`src/rtl/morph_pkg.sv`:
```
// morph_pkg: shared encodings and helpers for the 5x5 min/max morphology stage.
//   - op encodings (erode = min, dilate = max)
//   - structuring-element encodings and their 25-bit tap masks
//     (bit N of a mask selects tap wN, row N/5, col N%5, centre w12)
//   - identity values that make a masked-out tap transparent to the reduction
package morph_pkg;

  typedef enum logic {
    OP_ERODE  = 1'b0,
    OP_DILATE = 1'b1
  } op_e;

  typedef enum logic [1:0] {
    SE_SQ5     = 2'b00,
    SE_CROSS5  = 2'b01,
    SE_SQ3     = 2'b10,
    SE_DIAMOND = 2'b11
  } se_e;

  // All 25 taps.
  localparam logic [24:0] MASK_SQ5     = 25'h1FF_FFFF;
  // Centre row (taps 10..14) and centre column (taps 2,7,12,17,22).
  localparam logic [24:0] MASK_CROSS5  = 25'h042_7C84;
  // Inner 3x3: taps 6-8, 11-13, 16-18.
  localparam logic [24:0] MASK_SQ3     = 25'h007_39C0;
  // Manhattan distance <= 2 from the centre: 13 taps.
  localparam logic [24:0] MASK_DIAMOND = 25'h047_7DC4;

  localparam logic [7:0] MIN_ID = 8'hFF;
  localparam logic [7:0] MAX_ID = 8'h00;

  // Flags that travel alongside each result through the pipeline.
  typedef struct packed {
    logic sof;
    logic eol;
    logic eof;
  } flags_t;

  function automatic logic [24:0] se_mask(input se_e sel);
    logic [24:0] m;
    case (sel)
      SE_SQ5:     m = MASK_SQ5;
      SE_CROSS5:  m = MASK_CROSS5;
      SE_SQ3:     m = MASK_SQ3;
      SE_DIAMOND: m = MASK_DIAMOND;
      default:    m = MASK_SQ5;
    endcase
    return m;
  endfunction

  // Value that never wins the reduction for the given operation.
  function automatic logic [7:0] ident(input op_e op);
    return (op == OP_DILATE) ? MAX_ID : MIN_ID;
  endfunction

endpackage

```
`src/rtl/morph_5x5_minmax_reduce5.sv`:
```
// morph_reduce5: combinational 5-input unsigned min (erode) / max (dilate).
//   op_i  : OP_ERODE selects minimum, OP_DILATE selects maximum
//   in_i  : five 8-bit operands
//   res_o : reduction result
module morph_reduce5
  import morph_pkg::*;
(
  input  op_e              op_i,
  input  logic [4:0][7:0]  in_i,
  output logic [7:0]       res_o
);

  logic [7:0] acc_s;

  // Linear compare chain; ternaries keep every path assigned.
  always_comb begin
    acc_s = in_i[0];
    for (int i = 1; i < 5; i++) begin
      acc_s = (op_i == OP_DILATE) ? ((in_i[i] > acc_s) ? in_i[i] : acc_s)
                                  : ((in_i[i] < acc_s) ? in_i[i] : acc_s);
    end
    res_o = acc_s;
  end

endmodule

```
`src/rtl/morph_5x5_minmax.sv`:
```
// morph_5x5_minmax: 3-stage grey-scale erosion/dilation over a 5x5 window.
//   clk, rst_n   : rising-edge clock, asynchronous active-low reset
//   in_valid_i   : win_i holds the window of a newly accepted pixel
//   win_i        : taps w0..w24, wN at [8N+7:8N]; w24 is the newest pixel
//   op_i         : 0 erode (min), 1 dilate (max); latched at frame start
//   se_sel_i     : structuring element; latched at frame start
//   out_valid_o  : out_pix_o holds a result (3 cycles after its input)
//   out_pix_o    : morphology result
//   out_sof_o / out_eol_o / out_eof_o : first of frame / last of row / last of frame
// Only fully interior windows (row>=4, col>=4 of the newest pixel) yield output.
module morph_5x5_minmax
  import morph_pkg::*;
#(
  parameter int IMG_W = 256,
  parameter int IMG_H = 256
) (
  input  logic         clk,
  input  logic         rst_n,
  input  logic         in_valid_i,
  input  logic [199:0] win_i,
  input  logic         op_i,
  input  logic [1:0]   se_sel_i,
  output logic         out_valid_o,
  output logic [7:0]   out_pix_o,
  output logic         out_sof_o,
  output logic         out_eol_o,
  output logic         out_eof_o
);

  localparam int CW = $clog2(IMG_W);
  localparam int RW = $clog2(IMG_H);
  localparam logic [CW-1:0] COL_LAST  = CW'(IMG_W - 1);
  localparam logic [RW-1:0] ROW_LAST  = RW'(IMG_H - 1);
  localparam logic [CW-1:0] COL_INNER = CW'(4);
  localparam logic [RW-1:0] ROW_INNER = RW'(4);

  // Position of the newest pixel and frame configuration.
  logic [CW-1:0] col_q, col_d;
  logic [RW-1:0] row_q, row_d;
  op_e           cfg_op_q, cfg_op_d;
  se_e           cfg_se_q, cfg_se_d;

  // Stage-1 inputs (combinational).
  logic              interior_s;
  flags_t            flags_s;
  logic [24:0]       mask_s;
  logic [7:0]        id_s;
  logic [24:0][7:0]  taps_d;

  // Pipeline registers. op travels with the data so a frame-start latch
  // never alters results of the previous frame still in flight.
  logic              s1_vld_q;
  logic [24:0][7:0]  s1_taps_q;
  op_e               s1_op_q;
  flags_t            s1_flg_q;

  logic [4:0][7:0]   row_red_s;
  logic              s2_vld_q;
  logic [4:0][7:0]   s2_rows_q;
  op_e               s2_op_q;
  flags_t            s2_flg_q;

  logic [7:0]        final_s;
  logic              out_valid_q;
  logic [7:0]        out_pix_q;
  flags_t            out_flg_q;

  // Counter advance and frame-start configuration capture.
  always_comb begin
    col_d    = col_q;
    row_d    = row_q;
    cfg_op_d = cfg_op_q;
    cfg_se_d = cfg_se_q;
    if (in_valid_i) begin
      if (col_q == COL_LAST) begin
        col_d = {CW{1'b0}};
        if (row_q == ROW_LAST) begin
          row_d = {RW{1'b0}};
        end else begin
          row_d = row_q + RW'(1);
        end
      end else begin
        col_d = col_q + CW'(1);
      end
      if ((col_q == {CW{1'b0}}) && (row_q == {RW{1'b0}})) begin
        cfg_op_d = op_e'(op_i);
        cfg_se_d = se_e'(se_sel_i);
      end else begin
        cfg_op_d = cfg_op_q;
        cfg_se_d = cfg_se_q;
      end
    end else begin
      col_d = col_q;
      row_d = row_q;
    end
  end

  // Position and configuration state.
  always_ff @(posedge clk or negedge rst_n) begin
    if (!rst_n) begin
      col_q    <= {CW{1'b0}};
      row_q    <= {RW{1'b0}};
      cfg_op_q <= OP_ERODE;
      cfg_se_q <= SE_SQ5;
    end else begin
      col_q    <= col_d;
      row_q    <= row_d;
      cfg_op_q <= cfg_op_d;
      cfg_se_q <= cfg_se_d;
    end
  end

  // Interior test, boundary flags and tap masking for stage 1.
  always_comb begin
    interior_s  = (row_q >= ROW_INNER) && (col_q >= COL_INNER);
    flags_s.sof = (row_q == ROW_INNER) && (col_q == COL_INNER);
    flags_s.eol = (col_q == COL_LAST);
    flags_s.eof = (row_q == ROW_LAST) && (col_q == COL_LAST);
    mask_s      = se_mask(cfg_se_q);
    id_s        = ident(cfg_op_q);
    for (int n = 0; n < 25; n++) begin
      taps_d[n] = mask_s[n] ? win_i[8*n +: 8] : id_s;
    end
  end

  // Stage 1: masked taps.
  always_ff @(posedge clk or negedge rst_n) begin
    if (!rst_n) begin
      s1_vld_q  <= 1'b0;
      s1_taps_q <= '{default: 8'h00};
      s1_op_q   <= OP_ERODE;
      s1_flg_q  <= 3'b000;
    end else begin
      s1_vld_q <= in_valid_i && interior_s;
      if (in_valid_i && interior_s) begin
        s1_taps_q <= taps_d;
        s1_op_q   <= cfg_op_q;
        s1_flg_q  <= flags_s;
      end else begin
        s1_taps_q <= s1_taps_q;
        s1_op_q   <= s1_op_q;
        s1_flg_q  <= s1_flg_q;
      end
    end
  end

  // One reducer per window row (row r holds taps 5r..5r+4).
  for (genvar r = 0; r < 5; r++) begin : g_row
    morph_reduce5 u_row_red (
      .op_i  (s1_op_q),
      .in_i  (s1_taps_q[5*r +: 5]),
      .res_o (row_red_s[r])
    );
  end

  // Stage 2: per-row results.
  always_ff @(posedge clk or negedge rst_n) begin
    if (!rst_n) begin
      s2_vld_q  <= 1'b0;
      s2_rows_q <= '{default: 8'h00};
      s2_op_q   <= OP_ERODE;
      s2_flg_q  <= 3'b000;
    end else begin
      s2_vld_q <= s1_vld_q;
      if (s1_vld_q) begin
        s2_rows_q <= row_red_s;
        s2_op_q   <= s1_op_q;
        s2_flg_q  <= s1_flg_q;
      end else begin
        s2_rows_q <= s2_rows_q;
        s2_op_q   <= s2_op_q;
        s2_flg_q  <= s2_flg_q;
      end
    end
  end

  morph_reduce5 u_final_red (
    .op_i  (s2_op_q),
    .in_i  (s2_rows_q),
    .res_o (final_s)
  );

  // Stage 3: output register; flags forced low on bubbles.
  always_ff @(posedge clk or negedge rst_n) begin
    if (!rst_n) begin
      out_valid_q <= 1'b0;
      out_pix_q   <= 8'h00;
      out_flg_q   <= 3'b000;
    end else begin
      out_valid_q <= s2_vld_q;
      if (s2_vld_q) begin
        out_pix_q <= final_s;
        out_flg_q <= s2_flg_q;
      end else begin
        out_pix_q <= out_pix_q;
        out_flg_q <= 3'b000;
      end
    end
  end

  assign out_valid_o = out_valid_q;
  assign out_pix_o   = out_pix_q;
  assign out_sof_o   = out_flg_q.sof;
  assign out_eol_o   = out_flg_q.eol;
  assign out_eof_o   = out_flg_q.eof;

endmodule

```
`config.mk`:
```
export PLATFORM = asap7
export DESIGN_NAME = morph_5x5_minmax
export DESIGN_NICKNAME = d
export VERILOG_FILES = /design/src/rtl/morph_pkg.sv /design/src/rtl/morph_5x5_minmax_reduce5.sv /design/src/rtl/morph_5x5_minmax.sv
export SDC_FILE = /design/constraint.sdc
export NUM_CORES = 1
export LEC_CHECK = 0
export BUFFER_PORTS_ARGS = -buffer_cell BUFx2_ASAP7_75t_R
export CAP_MARGIN = 20
export CORE_ASPECT_RATIO = 1.5
export CORE_MARGIN = 1
export CORE_UTILIZATION = 67
export CORNER = BC
export CTS_CLUSTER_DIAMETER = 15
export CTS_CLUSTER_SIZE = 16
export DETAILED_ROUTE_END_ITERATION = 10
export MAX_ROUTING_LAYER = M5
export PLACE_DENSITY = 0.88
export SLEW_MARGIN = 20
export SYNTH_ARGS = -nofsm -noshare
export SYNTH_HDL_FRONTEND = slang
export SYNTH_SLANG_ARGS = --single-unit
```
`constraint.sdc`:
```
# times in ps, capacitances in fF
create_clock -name clk -period 1820 [get_ports clk]
set_input_delay 273 -clock clk [delete_from_list [all_inputs] [get_ports clk]]
set_output_delay 273 -clock clk [all_outputs]
set_load 3 [all_outputs]
```
`asap7_excerpts/config.mk`:
```
# Some lines of asap7/config.mk
# A value set with ?= is a default, which the design's own settings replace.
export DONT_USE_CELLS          = *x1p*_ASAP7* *xp*_ASAP7*
export DONT_USE_CELLS          += SDF* ICG*
export IO_PLACER_H             ?= M4
export IO_PLACER_V             ?= M5
export MIN_ROUTING_LAYER       ?= M2
export MIN_CLK_ROUTING_LAYER   ?= M4
export MAX_ROUTING_LAYER       ?= M7
```
`asap7_excerpts/tech.lef`:
```
# Some lines of asap7/lef/asap7_tech_1x_201209.lef
LAYER M2
  TYPE ROUTING ;
  DIRECTION HORIZONTAL ;
  WIDTH 0.018 ;
  PITCH 0.045 0.036 ;
END M2
LAYER M3
  TYPE ROUTING ;
  DIRECTION VERTICAL ;
  PITCH 0.036 ;
  WIDTH 0.018 ;
END M3
LAYER M4
  TYPE ROUTING ;
  DIRECTION HORIZONTAL ;
  PITCH 0.048 ;
  WIDTH 0.024 ;
END M4
LAYER M5
  TYPE ROUTING ;
  DIRECTION VERTICAL ;
  PITCH 0.048 ;
  WIDTH 0.024 ;
END M5
LAYER M6
  TYPE ROUTING ;
  DIRECTION HORIZONTAL ;
  PITCH 0.064 ;
  WIDTH 0.032 ;
END M6
LAYER M7
  TYPE ROUTING ;
  DIRECTION VERTICAL ;
  PITCH 0.064 ;
  WIDTH 0.032 ;
  TYPE ROUTING ;
  DIRECTION VERTICAL ;
END M7
# Some lines of asap7/lef/asap7sc7p5t_28_R_1x_220121a.lef
SITE asap7sc7p5t
  CLASS CORE ;
  SIZE 0.054 BY 0.270 ;
END asap7sc7p5t
```
`asap7_excerpts/setRC.tcl`:
```
# Some lines of asap7/setRC.tcl
# Resistance in kohm and capacitance in fF, per um of wire. Final timing uses extracted values instead.
set_layer_rc -layer M2 -resistance 4.62311E-02 -capacitance 1.84542E-01
set_layer_rc -layer M3 -resistance 3.63251E-02 -capacitance 1.53955E-01
set_layer_rc -layer M4 -resistance 2.03083E-02 -capacitance 1.89434E-01
set_layer_rc -layer M5 -resistance 1.93005E-02 -capacitance 1.71593E-01
set_layer_rc -layer M6 -resistance 1.18619E-02 -capacitance 1.76146E-01
set_layer_rc -layer M7 -resistance 1.25311E-02 -capacitance 1.47030E-01
set_wire_rc -signal -resistance 3.23151E-02 -capacitance 1.73323E-01
set_wire_rc -clock -resistance 5.13971E-02 -capacitance 1.44549E-01
```
`asap7_excerpts/cells.lib`:
```
/* An excerpt, not the whole library; the values are those that the flow read. Cells: for some kinds
   of gate, the type with the most instances after synthesis of run 1. It also covers part of the
   worst setup path after synthesis of run 1. Some of that path's arcs have their delay table, in
   full. Of an arc's conditions, only those that set its delay on the path are kept. All files have
   the units and conditions of the first. Other cells, attributes and tables are omitted. */
/* asap7/lib/NLDM/asap7sc7p5t_AO_RVT_FF_nldm_211120.lib.gz */
library (asap7sc7p5t_AO_RVT_FF_nldm_211120) {
  delay_model : table_lookup;
  capacitive_load_unit (1,ff);
  leakage_power_unit : "1pW";
  time_unit : "1ps";
  voltage_unit : "1V";
  nom_temperature : 0;
  nom_voltage : 0.77;
  operating_conditions (PVT_0P77V_0C) {
    process : 1;
    temperature : 0;
    voltage : 0.77;
  }
  lu_table_template (delay_template_7x7_x1) {
    variable_1 : input_net_transition;
    variable_2 : total_output_net_capacitance;
  }
  cell (AO22x1_ASAP7_75t_R) {
    area : 0.13122;
    pin (Y) {
      direction : output;
      function : "(A1 * A2) + (B1 * B2)";
      max_capacitance : 46.08;
      timing () {
        related_pin : "A1";
        timing_sense : positive_unate;
        timing_type : combinational;
        when : "(A2 * !B1 * B2)";
        cell_fall (delay_template_7x7_x1) {
          index_1 ("5, 10, 20, 40, 80, 160, 320");
          index_2 ("0.72, 1.44, 2.88, 5.76, 11.52, 23.04, 46.08");
          values ( \
            "18.2264, 20.5932, 24.5948, 31.7104, 45.2293, 71.9278, 125.177", \
            "19.461, 21.8363, 25.8367, 32.9581, 46.4804, 73.1805, 126.43", \
            "21.8103, 24.1771, 28.1651, 35.3119, 48.8463, 75.4759, 128.725", \
            "25.6466, 28.0771, 32.1441, 39.3349, 52.9019, 79.5932, 132.83", \
            "31.3063, 33.9009, 38.0777, 45.3797, 59.007, 85.7448, 138.987", \
            "39.8123, 42.5905, 47.0009, 54.4401, 68.1172, 94.8561, 148.206", \
            "52.6672, 55.7351, 60.5396, 68.3733, 82.2593, 109.06, 162.431" \
          );
        }
      }
    }
    pin (A1) {
      direction : input;
      capacitance : 0.415121;
      rise_capacitance : 0.415121;
      fall_capacitance : 0.414887;
    }
    pin (A2) {
      direction : input;
      capacitance : 0.451093;
      rise_capacitance : 0.445555;
      fall_capacitance : 0.451093;
    }
    pin (B1) {
      direction : input;
      capacitance : 0.439486;
      rise_capacitance : 0.439486;
      fall_capacitance : 0.434294;
    }
    pin (B2) {
      direction : input;
      capacitance : 0.466129;
      rise_capacitance : 0.466129;
      fall_capacitance : 0.465552;
    }
  }
}
/* asap7/lib/NLDM/asap7sc7p5t_INVBUF_RVT_FF_nldm_220122.lib.gz */
library (asap7sc7p5t_INVBUF_RVT_FF_nldm_211120) {
  cell (INVx1_ASAP7_75t_R) {
    area : 0.04374;
    leakage_power () {
      value : 32.6162;
    }
    pin (Y) {
      direction : output;
      function : "!A";
      max_capacitance : 46.08;
    }
    pin (A) {
      direction : input;
      capacitance : 0.683716;
      rise_capacitance : 0.683678;
      fall_capacitance : 0.683716;
    }
  }
}
/* asap7/lib/NLDM/asap7sc7p5t_OA_RVT_FF_nldm_211120.lib.gz */
library (asap7sc7p5t_OA_RVT_FF_nldm_211120) {
  cell (OA21x2_ASAP7_75t_R) {
    area : 0.10206;
    leakage_power () {
      value : 118.393;
    }
    pin (Y) {
      direction : output;
      function : "(A1 * B) + (A2 * B)";
      max_capacitance : 92.16;
    }
    pin (A1) {
      direction : input;
      capacitance : 0.618357;
      rise_capacitance : 0.61012;
      fall_capacitance : 0.618357;
    }
    pin (A2) {
      direction : input;
      capacitance : 0.64849;
      rise_capacitance : 0.64849;
      fall_capacitance : 0.648421;
    }
    pin (B) {
      direction : input;
      capacitance : 0.636321;
      rise_capacitance : 0.636321;
      fall_capacitance : 0.629252;
    }
  }
}
/* asap7/lib/NLDM/asap7sc7p5t_SIMPLE_RVT_FF_nldm_211120.lib.gz */
library (asap7sc7p5t_SIMPLE_RVT_FF_nldm_250407) {
  lu_table_template (delay_template_7x7) {
    variable_1 : input_net_transition;
    variable_2 : total_output_net_capacitance;
  }
  cell (OR3x1_ASAP7_75t_R) {
    area : 0.08748;
    cell_leakage_power : 72.8067;
    leakage_power () {
      value : 72.8067;
    }
    pin (Y) {
      direction : output;
      function : "(A) + (B) + (C)";
      max_capacitance : 46.08;
    }
    pin (A) {
      direction : input;
      capacitance : 0.653695;
      rise_capacitance : 0.653695;
      fall_capacitance : 0.652467;
    }
    pin (B) {
      direction : input;
      capacitance : 0.613187;
      rise_capacitance : 0.60146;
      fall_capacitance : 0.613187;
    }
    pin (C) {
      direction : input;
      capacitance : 0.646268;
      rise_capacitance : 0.633163;
      fall_capacitance : 0.646268;
    }
  }
  cell (OR4x1_ASAP7_75t_R) {
    area : 0.10206;
    pin (Y) {
      direction : output;
      function : "(A) + (B) + (C) + (D)";
      max_capacitance : 46.08;
      timing () {
        related_pin : "A";
        timing_sense : positive_unate;
        timing_type : combinational;
        cell_fall (delay_template_7x7) {
          index_1 ("5, 10, 20, 40, 80, 160, 320");
          index_2 ("0.72, 1.44, 2.88, 5.76, 11.52, 23.04, 46.08");
          values ( \
            "21.6998, 24.5747, 29.284, 37.2037, 51.3206, 78.2612, 131.569", \
            "22.7491, 25.6279, 30.3266, 38.2458, 52.3677, 79.3021, 132.608", \
            "25.4538, 28.3186, 33.0125, 40.9382, 55.0602, 81.9959, 135.314", \
            "30.3312, 33.297, 38.0753, 46.0905, 60.2347, 87.1943, 140.498", \
            "37.6556, 40.5978, 45.3613, 53.4889, 67.9403, 95.1434, 148.431", \
            "48.9856, 52.0806, 56.9736, 65.1252, 79.5009, 106.748, 160.398", \
            "67.2928, 70.6477, 75.931, 84.2752, 98.6505, 125.812, 179.486" \
          );
        }
      }
    }
    pin (A) {
      direction : input;
      capacitance : 0.65693;
      rise_capacitance : 0.65693;
      fall_capacitance : 0.65538;
    }
    pin (B) {
      direction : input;
      capacitance : 0.613645;
      rise_capacitance : 0.602144;
      fall_capacitance : 0.613645;
    }
    pin (C) {
      direction : input;
      capacitance : 0.612334;
      rise_capacitance : 0.599666;
      fall_capacitance : 0.612334;
    }
    pin (D) {
      direction : input;
      capacitance : 0.630443;
      rise_capacitance : 0.61667;
      fall_capacitance : 0.630443;
    }
  }
}
/* asap7/lib/NLDM/asap7sc7p5t_SEQ_RVT_FF_nldm_220123.lib */
library (asap7sc7p5t_SEQ_RVT_FF_nldm_220123) {
  lu_table_template (delay_template_7x7) {
    variable_1 : input_net_transition;
    variable_2 : total_output_net_capacitance;
  }
  cell (DFFASRHQNx1_ASAP7_75t_R) {
    area : 0.37908;
    leakage_power () {
      value : 190.671;
    }
    pin (QN) {
      direction : output;
      function : "IQN";
      max_capacitance : 46.08;
      timing () {
        related_pin : "CLK";
        timing_sense : non_unate;
        timing_type : rising_edge;
        cell_fall (delay_template_7x7) {
          index_1 ("5, 10, 20, 40, 80, 160, 320");
          index_2 ("0.72, 1.44, 2.88, 5.76, 11.52, 23.04, 46.08");
          values ( \
            "36.5224, 40.4407, 46.7566, 56.3899, 71.9257, 99.6584, 153.253", \
            "38.0546, 41.9779, 48.2945, 57.9249, 73.4601, 101.169, 154.744", \
            "40.8568, 44.7739, 51.0991, 60.73, 76.2625, 103.966, 157.508", \
            "45.0069, 48.9207, 55.2367, 64.8754, 80.4174, 108.155, 161.747", \
            "50.5199, 54.4289, 60.7485, 70.3828, 85.9414, 113.695, 167.257", \
            "57.7569, 61.6462, 67.9493, 77.5765, 93.1119, 120.851, 174.49", \
            "66.8251, 70.6945, 76.9778, 86.5942, 102.135, 129.85, 183.41" \
          );
        }
      }
    }
    pin (CLK) {
      direction : input;
      capacitance : 0.503152;
      rise_capacitance : 0.503152;
      fall_capacitance : 0.502958;
    }
    pin (D) {
      direction : input;
      capacitance : 0.623429;
      rise_capacitance : 0.623429;
      fall_capacitance : 0.620511;
    }
    pin (RESETN) {
      direction : input;
      capacitance : 0.802909;
      rise_capacitance : 0.802909;
      fall_capacitance : 0.800303;
    }
    pin (SETN) {
      direction : input;
      capacitance : 1.16446;
      rise_capacitance : 1.16211;
      fall_capacitance : 1.16446;
    }
    ff (IQN,IQNN) {
      clear : "!SETN";
      clocked_on : "CLK";
      next_state : "!D";
      preset : "!RESETN";
    }
  }
}
```
Word level (Yosys, flattened, before mapping)
Index checks and enable logic that the tools add are counted.
Widths: inputs -> output; s select.

storage, ports and cells
  bits in registers = 281
  bits in latches = 0
  memory bits (writable) = 0
  ROM bits = 0
  output and inout port bits = 12
  memories kept = 0

cells by class
  $add $sub $neg = 2
  multiply operators = 0
  div/mod/pow operators = 0
  magnitude comparators = 50
  eq/ne operators = 7
  shift-type cells = 0
  multiplexer cells = 102
  bitwise gates (word level) = 0
  reductions and logical operators = 10

operator list
  cell                 number
  $mux 8               100
  $gt 8x8->1           24
  $lt 8x8->1           24
  $pmux 25 s4          1
  $add 8x1->8 const B  2
  $eq 8x3->1 const B   2
  $eq 8x8->1 const B   2
  $ge 8x3->1 const B   2
  $logic_not 8->1      2
  $logic_and 1x1->1    5
  $eq 2x2->1 const B   2
  $reduce_and 2->1     2
  $mux 3               1
  $eq 2x1->1 const B   1
  $logic_not 2->1      1

Longest topological paths before layout
Gate-level depths: netlist of run 1.

  word-level depth = 12
  gate-level depth with buffers = 27
  depth with buffers taken out = 22

By module
Synthesis of run 1 repeated with hierarchy kept, for this count alone.

second synthesis, totals
  cells, all modules = 4,291
  area total of the unflattened synthesis = 504.191 um2

modules (own cells, without submodules)
  module            instances  cells each  area an instance (um2)  sequential area each (um2)
  morph_reduce5     6          485         51.292                  0.000
  morph_5x5_minmax  1          1,381       196.436                 106.521

Least setup slack after synthesis of run 1
No wires, ideal clock.

  path type = register -> register
  start = register s1_taps_q[6] (netlist name)
  end = register s2_rows_q[6] (netlist name)
  setup time = 14.7 ps
  arrival = 645.2 ps
  data required time = 1,805.3 ps
  slack = 1,160.0 ps
  cell stages (with the launch flop) = 26
  clock period less this slack = 660.0 ps
  path through = DFFASRHQNx1 XNOR2x1 OA211x2 OA211x2 AO221x1 XNOR2x2 BUFx6f AOI22x1 OR3x1 AO221x1 AO22x1 OR4x1 BUFx6f AO21x2 AO32x1 AO221x1 OR4x1 AO221x1 BUFx3 OA211x2 AO221x1 AO211x2 AOI211x1 AO21x1 AND5x1 AO211x2

between the ends
  cells in the longest elaborated chain, start to end = 12
  elaborated cells between the ends (all ways) = 20
  those cells by class = order compare: 8; mux: 12

ends and longest elaborated chain
  item                                      RTL line                                                        source
  start: declaration                        morph_5x5_minmax.sv:53                                          logic [24:0][7:0] s1_taps_q;
  start signal: assignment                  morph_5x5_minmax.sv:136                                         s1_taps_q <= taps_d;
  start signal: assignment                  morph_5x5_minmax.sv:140                                         s1_taps_q <= s1_taps_q;
  $lt 8x8->1 or $gt 8x8->1 (tied branches)  morph_5x5_minmax_reduce5.sv:20, morph_5x5_minmax_reduce5.sv:19
  $mux 8, on equally long branches          morph_5x5_minmax_reduce5.sv:20, morph_5x5_minmax_reduce5.sv:19
  $mux 8 *                                  morph_5x5_minmax_reduce5.sv:19                                  acc_s = (op_i == OP_DILATE) ? ((in_i[i] > acc_s) ? in_i[i] : acc_s)
  $lt 8x8->1 or $gt 8x8->1 (tied branches)  morph_5x5_minmax_reduce5.sv:20, morph_5x5_minmax_reduce5.sv:19
  $mux 8, on equally long branches          morph_5x5_minmax_reduce5.sv:20, morph_5x5_minmax_reduce5.sv:19
  $mux 8 *                                  morph_5x5_minmax_reduce5.sv:19
  $lt 8x8->1 or $gt 8x8->1 (tied branches)  morph_5x5_minmax_reduce5.sv:20, morph_5x5_minmax_reduce5.sv:19
  $mux 8, on equally long branches          morph_5x5_minmax_reduce5.sv:20, morph_5x5_minmax_reduce5.sv:19
  $mux 8 *                                  morph_5x5_minmax_reduce5.sv:19
  $lt 8x8->1 or $gt 8x8->1 (tied branches)  morph_5x5_minmax_reduce5.sv:20, morph_5x5_minmax_reduce5.sv:19
  $mux 8, on equally long branches          morph_5x5_minmax_reduce5.sv:20, morph_5x5_minmax_reduce5.sv:19
  $mux 8 *                                  morph_5x5_minmax_reduce5.sv:19
  end signal: assignment                    morph_5x5_minmax.sv:166                                         s2_rows_q <= row_red_s;
  end signal: assignment                    morph_5x5_minmax.sv:170                                         s2_rows_q <= s2_rows_q;
  end: declaration                          morph_5x5_minmax.sv:59                                          logic [4:0][7:0] s2_rows_q;

Mark *: on every way between the ends. The rest lies on a longest branch, timed or not.
A chain may end at the register's enable or synchronous reset.

Worst setup path in the final report of run 1
  start = register s1_op_q
  end = register s2_rows_q[14] (netlist name)

between the ends
  cells in the longest elaborated chain, start to end = 10
  elaborated cells between the ends (all ways) = 16
  those cells by class = order compare: 6; mux: 10

ends and longest elaborated chain
  item                                      RTL line                                                        source
  start: declaration                        morph_5x5_minmax.sv:54                                          op_e s1_op_q;
  start signal: assignment                  morph_5x5_minmax.sv:137                                         s1_op_q <= cfg_op_q;
  start signal: assignment                  morph_5x5_minmax.sv:141                                         s1_op_q <= s1_op_q;
  $mux 8                                    morph_5x5_minmax_reduce5.sv:19
  $lt 8x8->1 or $gt 8x8->1 (tied branches)  morph_5x5_minmax_reduce5.sv:20, morph_5x5_minmax_reduce5.sv:19
  $mux 8, on equally long branches          morph_5x5_minmax_reduce5.sv:20, morph_5x5_minmax_reduce5.sv:19
  $mux 8                                    morph_5x5_minmax_reduce5.sv:19
  $lt 8x8->1 or $gt 8x8->1 (tied branches)  morph_5x5_minmax_reduce5.sv:20, morph_5x5_minmax_reduce5.sv:19
  $mux 8, on equally long branches          morph_5x5_minmax_reduce5.sv:20, morph_5x5_minmax_reduce5.sv:19
  $mux 8                                    morph_5x5_minmax_reduce5.sv:19
  $lt 8x8->1 or $gt 8x8->1 (tied branches)  morph_5x5_minmax_reduce5.sv:20, morph_5x5_minmax_reduce5.sv:19
  $mux 8, on equally long branches          morph_5x5_minmax_reduce5.sv:20, morph_5x5_minmax_reduce5.sv:19
  $mux 8 *                                  morph_5x5_minmax_reduce5.sv:19

Marks and branches as above.

Use of the excerpt's cells after synthesis of run 1
cells by type
  cell              number  area (um2)
  OA21x2            331     33.782
  OR3x1             305     26.681
  DFFASRHQNx1       281     106.521
  INVx1             265     11.591
  OR4x1             45      4.593
  AO22x1            35      4.593
  other types (45)  1,852   203.274
  total             3,114   391.036

Cell delays on the worst setup path before layout of run 1
No wires, ideal clock.

start of the path
  path type = register -> register
  launch clock arrival = 0.0 ps

arc by arc
  cell              pins     edges       slew at the input (ps)  load (fF)  cell delay (ps)  output arrival (ps)
  DFFASRHQNx1       CLK->QN  rise->fall  0.0                     5.25       53.2             53.2
  XNOR2x1           B->Y     fall->fall  38.1                    0.44       20.6             73.8
  OA211x2           C->Y     fall->fall  11.4                    0.95       28.1             101.9
  OA211x2           B->Y     fall->fall  10.0                    1.62       27.5             129.4
  AO221x1           B1->Y    fall->fall  11.7                    1.84       24.4             153.8
  XNOR2x2           B->Y     fall->rise  14.2                    7.77       31.9             185.7
  BUFx6f            A->Y     rise->rise  27.5                    9.98       20.5             206.1
  AOI22x1           A1->Y    rise->fall  13.9                    0.65       7.1              213.3
  OR3x1             A->Y     fall->fall  14.0                    1.49       23.0             236.3
  AO221x1           C->Y     fall->fall  12.4                    2.12       27.2             263.5
  AO22x1            A1->Y    fall->fall  15.7                    1.26       22.6             286.1
  OR4x1             C->Y     fall->fall  11.0                    1.33       28.5             314.6
  [... 2 more ...]  n/a      n/a         n/a                     n/a        n/a              n/a
  AO32x1            A2->Y    fall->fall  11.7                    0.53       21.2             372.9
  AO221x1           C->Y     fall->fall  7.9                     2.36       26.9             399.8
  OR4x1             A->Y     fall->fall  16.8                    3.34       33.4             433.2
  AO221x1           A2->Y    fall->fall  22.9                    0.69       24.3             457.5
  BUFx3             A->Y     fall->fall  8.8                     6.73       18.5             476.0
  OA211x2           B->Y     fall->fall  14.3                    0.53       26.7             502.7
  AO221x1           C->Y     fall->fall  9.2                     0.94       22.7             525.4
  AO211x2           C->Y     fall->fall  10.2                    3.40       20.7             546.1
  AOI211x1          C->Y     fall->rise  12.8                    4.21       24.2             570.4
  AO21x1            A1->Y    rise->rise  44.2                    3.68       25.6             596.0
  AND5x1            D->Y     rise->rise  25.2                    0.94       32.2             628.2
  AO211x2           C->Y     rise->rise  13.8                    0.62       17.0             645.2

at the end point
  arrival = 645.2 ps
  data required time = 1,805.3 ps
  slack = 1,160.0 ps

==> impl_metrics.toml, run 1 <==
[outcome]
status = "finished with violations"
violations = "max-slew violations"

[clock_network]
htreeDepth = 1
cts.reportedPaths.clkPinSlew_ps = 13
numCtsBuffers = 21
clock_latency_ps = 74
post_cts.repair.setup_buffers = 0
clock-sinks = 281
clockBufferDepth = 3
tritoncts = "done"
clock-root-buffer = "BUFx8"
cts_resized = 0
cts-hold-fix-buffers = 0

[routing]
wl_m2_mm = 2.83
m3RoutedLength_mm = 5.07
routed_wl_mm = 9.37
vias = 31500
post_drt_wl_per_cell_um = 2.55
wl_m4_mm = 1.02
first_iter_violations = 826
viasPerCell = 8.59
ant_nets = 0
drcViolationCount = 0
dr.pass1.iters = 6

[yosys]
synth_cell_types = 51
synth_warnings = 1
synth_ff_type = "DFFASRHQNx1"
synth_top_cells_by_count = "OA21x2, OR3x1, DFFASRHQNx1, INVx1, AO21x1"
netlist.area_leader.share = 0.272
yosysSeqAreaShare = 0.272
ys_ff_latch = 281
yosys.area.top_type = "DFFASRHQNx1"
synthArstFlopShare = 1.00
synth_cells = 3114
synth_area_um2 = 391
synth.most_common_cell = "OA21x2"
synth_area_leaders = "DFFASRHQNx1, OA21x2, OR3x1, AO21x1, NAND2x1"
avgSynthCellArea_um2 = 0.126

[sta]
min_period_over_period = 0.540
drv_slew = 27
tightest_slew_ps = 339
finalHoldViolCount = 0
skew_ps = 8.43
timing.fmax_ghz = 1.02
relSlewSlack = -0.0586
setup_violations = 0
worst_slack_ps = 838
rsz0062_at_grt = "false"
min_period_ps = 982
final.setup.tns_ps = 0

[worst_setup_path]
path_class = "reg2reg"
startpoint_type = "flip-flop"
critPathCaptureType = "flip-flop"
critPathSlowestCell = "INVx2"
r2r_cells = 23
r2r_setup_slack_ps = 838
r2r_start = "s1_op_q$_DFFE_PN0P_"
path_max_fanout = 75
crit_arrival_ps = 1037
cpPeakStageDelay_ps = 66
path_cells = "BUFx6f -> BUFx16f -> INVx2 -> BUFx3 -> AND5x1 -> NOR3x1 -> OA211x2 -> OR4x1 -> OR3x1 -> AO211x2 -> AO21x1 -> NAND2x1 -> AOI221x1 -> AND4x1 -> NAND3x1 -> AOI221x1 -> OA21x2 -> OR3x1 -> AO221x1 -> AO211x2 -> AO32x1 -> INVx1 -> AO221x1"
critPathRequiredTime_ps = 1875
r2r_end = "s2_rows_q[14]$_DFFE_PN0P_"

[floorplan]
start_util = 0.676
core_region_area_um2 = 578
num_rows = 109
die_area_um2 = 686
die_w_um = 21.7
die_h_um = 31.6
io_pins = 218

[place]
place_ws_ps = 923
place_inst = 3645
gp_congestion = 0.722
port_buffers = 217
place_hpwl_mm = 7.17

[global_routing]
grt_start_max_net_pins = 169
grt_pass1_vias = 28800
grt.overflow.total = 0
track_usage = 0.205
grt_pass1_wl_mm = 14.4

[hold_path]
min_to = "s2_flg_q[0]$_DFFE_PN0P_"
hold_depth = 1
min_from = "s1_flg_q[0]$_DFFE_PN0P_"
worstHoldPathType = "reg2reg"

[job]
maxCapViolations = 0

[layout]
drive_above_1_share = 0.333
final-instance-count-excl-fill = 3671
num-nets-final = 3659
antenna_cells = 0
syn_to_final_growth_pct = 7.31
fillers = 2928

[pwr]
power.total_w = 0.00167
leakagePower_nw = 242
vdd_drop_max_uv = 1830
power_density_mw_per_mm2 = 3980
## routing by layer
layer / global-route usage / vias up / part of all wire
M7: - / - / 0
M6: - / 0 / 0
M5: 0.0477 / 0 / 0.048
M4: 0.0313 / 291 / 0.11
M3: 0.364 / 2281 / 0.54
M2: 0.316 / 17200 / 0.30
M1: - / 11700 / -
## cell type report
type	instances	area [um^2]	area share
Inverter	265	11.6	0.0277
Timing Repair Buffer	231	18.2	0.0434
Clock buffer	21	6.30	0.0150
Tie cell	281	12.3	0.0293
Multi-Input combinational cell	2372	258	0.615
Clock inverter	2	0.248	0.000591
Sequential cell	281	107	0.254
Tap cell	218	6.36	0.0151
## metrics by stage
step           hold slack (ps)  cell area (um^2)   util
2_1_floorplan             35.3               403      -
3_3_place_gp              41.1               412  0.712
3_5_place_dp              41.1               412  0.712
4_1_cts                   35.3               419  0.724
5_1_grt                   37.3               420  0.725
6_report                  38.6               420  0.725
## power by group
group / switching (W) / leakage [nW] / internal, W
Sequential: 0.0000793 / 33.2 / 0.000265
Clock: 0.0000868 / 6.54 / 0.0000993
Combinational: 0.000590 / 202 / 0.000551
## sequential cells by signal (all words and copies together) (netlist names), 2 cells and up
| signal | flops |
|---|---|
| cfg_se_q | 2 |
| col_q | 8 |
| s2_flg_q | 3 |
| s1_flg_q | 3 |
| s1_taps_q | 200 |
| row_q | 8 |
| s2_rows_q | 40 |
| out_pix_o | 8 |
## critical path, delay by kind of cell (launching register included)
family,cells,cell delay [ps]
buf+inv,5,202
compound gates,10,340
flops,1,43
simple gates,8,259
## cell families (layout without fill, tap and decap cells)
| family | Yosys count | after routing | share of synthesized area |
|---|---|---|---|
| flops | 281 | 281 | 0.272 |
| fa+ha+maj | 62 | 62 | 0.0208 |
| xor+xnor | 102 | 102 | 0.0419 |
| buf+inv | 460 | 519 | 0.0676 |
| other cells | 1 | 281 | 0.000112 |
| simple gates | 1158 | 1158 | 0.277 |
| compound gates | 1050 | 1050 | 0.320 |
## cells in the final DEF, fill, tap and decap left out, types with 7 or more instances in the layout
cell,Yosys,routed
NAND2x1,193,193
NAND3x1,33,33
AO31x2,20,20
AND5x1,20,20
AND3x1,189,189
BUFx6f,3,7
NOR3x1,21,21
AO221x1,36,35
AOI221x1,16,16
OR5x1,13,13
OA31x2,18,18
AOI21x1,52,52
OA211x2,101,101
AOI211x1,35,35
AOI22x1,20,20
XOR2x2,23,23
OA21x2,331,331
OAI21x1,50,50
INVx1,265,263
OR2x2,37,37
OAI22x1,17,17
AO21x1,243,243
AO32x1,23,23
AO22x1,35,35
TIEHIx1,1,281
AND2x2,160,160
MAJx2,62,62
OR3x1,305,305
BUFx16f,0,21
OR4x1,45,45
AND4x1,65,65
OA22x2,9,9
AO211x2,33,33
NOR2x1,64,64
BUFx2,170,216
NAND2x2,7,7
XNOR2x2,76,76
DFFASRHQNx1,281,281
## how the worst max path moves through the flow
| stage | from | endpoint | slack, ps |
|---|---|---|---|
| floorplan | s1_taps_q[6]$_DFFE_PN0P_ | s2_rows_q[6]$_DFFE_PN0P_ | 1160 |
| detailed placement | s1_op_q$_DFFE_PN0P_ | s2_rows_q[14]$_DFFE_PN0P_ | 923 |
| CTS | s1_op_q$_DFFE_PN0P_ | s2_rows_q[14]$_DFFE_PN0P_ | 921 |
| global route | s1_op_q$_DFFE_PN0P_ | s2_rows_q[14]$_DFFE_PN0P_ | 854 |
| global placement | s1_op_q$_DFFE_PN0P_ | s2_rows_q[14]$_DFFE_PN0P_ | 941 |
| finish | s1_op_q$_DFFE_PN0P_ | s2_rows_q[14]$_DFFE_PN0P_ | 838 |
(Power assumes the default switching activity.)
==> run 2: changes to the inputs <==
--- a/config.mk
+++ b/config.mk
@@ -9,13 +9,13 @@
 export CAP_MARGIN = 20
 export CORE_ASPECT_RATIO = 1.5
 export CORE_MARGIN = 1
-export CORE_UTILIZATION = 67
+export CORE_UTILIZATION = 62
 export CORNER = BC
 export CTS_CLUSTER_DIAMETER = 15
 export CTS_CLUSTER_SIZE = 16
 export DETAILED_ROUTE_END_ITERATION = 10
 export MAX_ROUTING_LAYER = M5
-export PLACE_DENSITY = 0.88
+export PLACE_DENSITY = 0.82
 export SLEW_MARGIN = 20
 export SYNTH_ARGS = -nofsm -noshare
 export SYNTH_HDL_FRONTEND = slang
==> constraint.sdc (replaced) <==
# times in ps, capacitances in fF
create_clock -name clk -period 1020 [get_ports clk]
set_input_delay 153 -clock clk [delete_from_list [all_inputs] [get_ports clk]]
set_output_delay 153 -clock clk [all_outputs]
set_load 3 [all_outputs]
==> run 2 against run 1 <==
  * The run now ends clean
  * Sequential share of layout area is 0.050 points lower
  * Combinational power is 78% higher
  * Via count is 0.52% lower
  * Power is 78% higher
  * Register-to-register slack worse by 730 ps
  * Highest routed layer unchanged
  * Critical path type unchanged
  * Critical path depth is 3 lower
  * Sequential power is 79% higher
==> impl_metrics.toml, run 2 (synthesized netlist as in run 1, its figures left out) <==
[outcome]
status = "finished, final reports clean"

[sta]
drv_slew = 0
min_period_ps = 909
fin_hold_ws_ps = 36.4
finalHoldViolCount = 0
min_period_over_period = 0.891
worst_slack_ps = 111
rsz0062_at_grt = "false"
relSlewSlack = 0.271
final.setup.tns_ps = 0
timing.fmax_ghz = 1.10
tightest_slew_ps = 233
skew_ps = 9.61
setup_violations = 0

[floorplan]
io_pins = 218
core_region_area_um2 = 624
die_area_um2 = 737
start_util = 0.626
num_rows = 113
die_w_um = 22.5
die_h_um = 32.8

[layout]
drive_above_1_share = 0.334
num-nets-final = 3662
final_cell_mix = "OA21x2, OR3x1, DFFASRHQNx1, TIEHIx1, INVx1"
largest_reg_flops = 200
antenna_cells = 0
top_regs = "s1_taps_q: 200 flops, s2_rows_q: 40 flops"
syn_to_final_growth_pct = 7.52
top_register = "s1_taps_q"
mostFrequentLayoutCell = "OA21x2"

[place]
place_hpwl_mm = 7.28
place_ws_ps = 141
port_buffers = 217
gp_congestion = 0.741

[clock_network]
clockBufferDepth = 3
clock-root-buffer = "BUFx8"
numCtsBuffers = 21
clock-sinks = 281
tritoncts = "done"
cts-hold-fix-buffers = 0
post_cts.repair.setup_buffers = 0
clock_latency_ps = 74
htreeDepth = 1
cts.reportedPaths.clkPinSlew_ps = 12
cts_resized = 0

[routing]
drcViolationCount = 0
ant_nets = 0
post_drt_wl_per_cell_um = 2.55
viasPerCell = 8.51
dr.pass1.iters = 4
routed_wl_mm = 9.38
vias = 31400
first_iter_violations = 765

[global_routing]
grt_pass1_wl_mm = 14.5
grt.overflow.total = 0
track_usage = 0.194
grt_start_max_net_pins = 135
grt_pass1_vias = 28600

[worst_setup_path]
path_class = "reg2reg"
critPathRequiredTime_ps = 1072
r2r_cells = 20
r2r_setup_slack_ps = 111
startpoint_type = "flip-flop"
cpPeakStageDelay_ps = 116
path_cells = "INVx2 -> AND5x1 -> NOR3x1 -> OA211x2 -> OR4x1 -> OR3x1 -> AO211x2 -> NAND3x1 -> NAND2x1 -> OA21x2 -> AO221x1 -> NAND3x1 -> AOI221x1 -> OA21x2 -> OR3x1 -> AO221x1 -> AO211x2 -> AO32x1 -> INVx1 -> AO221x1"
crit_arrival_ps = 961
path_max_fanout = 49
critPathSlowestCell = "INVx2"
critPathCaptureType = "flip-flop"
path_common_cell = "AO221x1"

[hold_path]
hold_depth = 1
worstHoldPathType = "reg2reg"

[pwr]
power.total_w = 0.00298
power_density_mw_per_mm2 = 7090
vdd_drop_max_uv = 4410
leakagePower_nw = 242

[job]
maxCapViolations = 0
[run 2: area by class of cell]
cell class / count / area, um^2
clock buffers: 22 / 6.47
clock inverters: 2 / 0.233
fillers: 3271 / 204
inverters: 265 / 11.6
multi-input cells: 2372 / 258
flip-flops and latches: 281 / 107
well taps: 226 / 6.59
tie cells: 281 / 12.3
repair buffers: 234 / 18.6
[run 2: metrics by stage]
step,cell area [um^2],util,std cells
final,420,0.673,3683
after global routing,420,0.673,3683
after CTS,420,0.672,3681
after detailed placement,413,0.662,3657
after global placement,412,0.661,3655
after floorplan,403,-,3394
[run 2: power breakdown]
| part | switching [W] | internal, W | leakage, nW | total [W] |
|---|---|---|---|---|
| clock | 0.000155 | 0.000181 | 6.68 | 0.000336 |
| combinational | 0.00105 | 0.000982 | 203 | 0.00203 |
| sequential | 0.000143 | 0.000472 | 33.2 | 0.000615 |
[run 2: critical path, delay by kind of cell, from the launching register on]
family	cells	cell delay, ps
flops	1	108
buf+inv	2	140
compound gates	10	321
simple gates	8	276
[run 2: per-layer routing]
layer,GRT usage,wire length (um)
M7,-,0
M6,-,0
M5,0.0298,290
M4,0.0275,974
M3,0.349,5200
M2,0.308,2920
[run 2: worst paths after layout]
kind	start	to
min in group asynchronous	rst_n	out_valid_o$_DFF_PN0_
max in group asynchronous	rst_n	s1_taps_q[148]$_DFFE_PN0P_
min	s2_flg_q[1]$_DFFE_PN0P_	out_eol_o$_DFF_PN0_
max reg2reg	s1_op_q$_DFFE_PN0P_	s2_rows_q[14]$_DFFE_PN0P_
min reg2reg	s2_flg_q[1]$_DFFE_PN0P_	out_eol_o$_DFF_PN0_
max	s1_op_q$_DFFE_PN0P_	s2_rows_q[14]$_DFFE_PN0P_
==> run 3: changes to the inputs <==
--- a/config.mk
+++ b/config.mk
@@ -15,7 +15,7 @@
 export CTS_CLUSTER_SIZE = 16
 export DETAILED_ROUTE_END_ITERATION = 10
 export MAX_ROUTING_LAYER = M5
-export PLACE_DENSITY = 0.82
+export PLACE_DENSITY = 0.87
 export SLEW_MARGIN = 20
 export SYNTH_ARGS = -nofsm -noshare
 export SYNTH_HDL_FRONTEND = slang
==> run 3 against run 2 <==
  * Critical endpoint is now s2_rows_q[19]$_DFFE_PN0P_
  * Via count is 1.7% lower
  * Largest power group unchanged
  * Global-route usage down 1.3 points
  * Power decreased by 0.83%
==> impl_metrics.toml, run 3 (synthesized netlist as in run 1, its figures left out) <==
[outcome]
status = "finished, final reports clean"

[clock_network]
clockBufferDepth = 3
clock-root-buffer = "BUFx8"
tritoncts = "done"
clock-sinks = 281
numCtsBuffers = 21
post_cts.repair.setup_buffers = 0
htreeDepth = 1
cts-hold-fix-buffers = 0
cts.reportedPaths.clkPinSlew_ps = 12
cts_resized = 0
clock_latency_ps = 73

[job]
maxCapViolations = 0

[routing]
routed_wl_mm = 8.73
wl_m4_um = 962
routed.top_layer = "M5"
post_drt_wl_per_cell_um = 2.37
m3RoutedLength_mm = 4.81
ant_nets = 0
drcViolationCount = 0
dr.pass1.iters = 4
vias = 30800
viasPerCell = 8.37
first_iter_violations = 835
wl_m2_mm = 2.74

[sta]
rsz0062_at_grt = "false"
tightest_slew_ps = 279
timing.fmax_ghz = 1.21
finalHoldViolCount = 0
skew_ps = 9.82
relSlewSlack = 0.129
min_period_ps = 827
setup_violations = 0
fin_hold_ws_ps = 34.0
drv_slew = 0
min_period_over_period = 0.811
final.setup.tns_ps = 0

[worst_setup_path]
startpoint_type = "flip-flop"
path_cells = "BUFx6f -> INVx2 -> BUFx3 -> AND5x1 -> NOR3x1 -> OA21x2 -> OA211x2 -> OR4x2 -> OAI21x1 -> AO211x2 -> OA31x2 -> AOI221x1 -> OA211x2 -> AO21x1 -> OAI21x1 -> AO21x1 -> NOR2x1 -> OR5x1 -> OA211x2 -> OR3x1 -> OA21x2 -> OAI22x1"
critPathSlowestCell = "INVx2"
path_common_cell = "OA211x2"
path_delay_family = "compound AO/OA/AOI/OAI gates"
critPathCaptureType = "flip-flop"
path_class = "reg2reg"
crit_arrival_ps = 884
path_max_fanout = 86
crit_cells = 22
critPathBufInv = 3
r2r_start = "s1_op_q$_DFFE_PN0P_"
critPathRequiredTime_ps = 1077
cpPeakStageDelay_ps = 86
r2r_cells = 22
crit_start = "s1_op_q$_DFFE_PN0P_"

[global_routing]
grt_start_max_net_pins = 132
grt.overflow.total = 0
grt_pass1_vias = 27700
grt_pass1_wl_mm = 13.7
track_usage = 0.181

[layout]
largest_reg_flops = 200
fillers = 3314
antenna_cells = 0
num-nets-final = 3660
final_cell_mix = "OA21x2, OR3x1, DFFASRHQNx1, TIEHIx1, INVx1"
top_register = "s1_taps_q"
mostFrequentLayoutCell = "OA21x2"
final_util = 0.673
syn_to_final_growth_pct = 7.41
top_regs = "s1_taps_q: 200 flops, s2_rows_q: 40 flops"
drive_above_1_share = 0.334

[pwr]
switching_share = 0.448
netSwitchingPower_w = 0.00133
p_int_w = 0.00163
leakagePower_nw = 242
clockPowerShare = 0.112
combPwrFrac = 0.681
vdd_drop_max_uv = 5580
power_density_mw_per_mm2 = 7040
p_seq_frac = 0.206

[place]
gp_congestion = 0.670
place_hpwl_mm = 6.63
port_buffers = 217

[floorplan]
core_region_area_um2 = 624
die_area_um2 = 737
start_util = 0.626
die_h_um = 32.8
io_pins = 218
die_w_um = 22.5
num_rows = 113

[hold_path]
hold_depth = 1
worstHoldPathType = "reg2reg"
min_from = "s1_flg_q[1]$_DFFE_PN0P_"
==> run 3: through the flow <==
step	setup slack (ps)	instance area [um^2]	power, W	std cells
2_1_floorplan	360	403	0.00245	3394
3_3_place_gp	208	412	0.00259	3654
3_5_place_dp	195	413	0.00261	3656
4_1_cts	184	420	0.00294	3680
5_1_grt	171	420	0.00305	3681
6_report	193	420	0.00296	3681
==> run 3: power groups by stage <==
stage / sequential, W / combinational (W) / clock [W]
5_1_grt: 0.000615 / 0.00209 / 0.000346
2_1_floorplan: 0.000565 / 0.00188 / 0
4_1_cts: 0.000609 / 0.00200 / 0.000333
6_report: 0.000610 / 0.00202 / 0.000332
3_3_place_gp: 0.000614 / 0.00197 / 0
3_5_place_dp: 0.000615 / 0.00199 / 0
==> run 3: metal layers <==
metal  up-vias  GRT usage
M7           -          -
M6           0          -
M5           0     0.0231
M4         192     0.0238
M3        2043      0.322
M2       16900      0.297
M1       11700          -
==> run 3: path summary, 6_finish.rpt <==
path / slack, ps / endpoint
worst max register to register: 193 / s2_rows_q[19]$_DFFE_PN0P_
worst min-delay path: 34 / s2_flg_q[1]$_DFFE_PN0P_
worst min register to register: 34 / s2_flg_q[1]$_DFFE_PN0P_
worst max-delay path: 193 / s2_rows_q[19]$_DFFE_PN0P_
min in group asynchronous: 90 / s1_taps_q[2]$_DFFE_PN0P_
max in group asynchronous: 760 / s1_taps_q[162]$_DFFE_PN0P_
==> run 3: cell type report <==
class | count | area, um^2 | area share
Inverter | 265 | 11.6 | 0.0277
Multi-Input combinational cell | 2372 | 258 | 0.614
Tie cell | 281 | 12.3 | 0.0293
Tap cell | 226 | 6.59 | 0.0157
Clock buffer | 22 | 6.37 | 0.0152
Timing Repair Buffer | 232 | 18.3 | 0.0435
Sequential cell | 281 | 107 | 0.254
Clock inverter | 2 | 0.248 | 0.000590
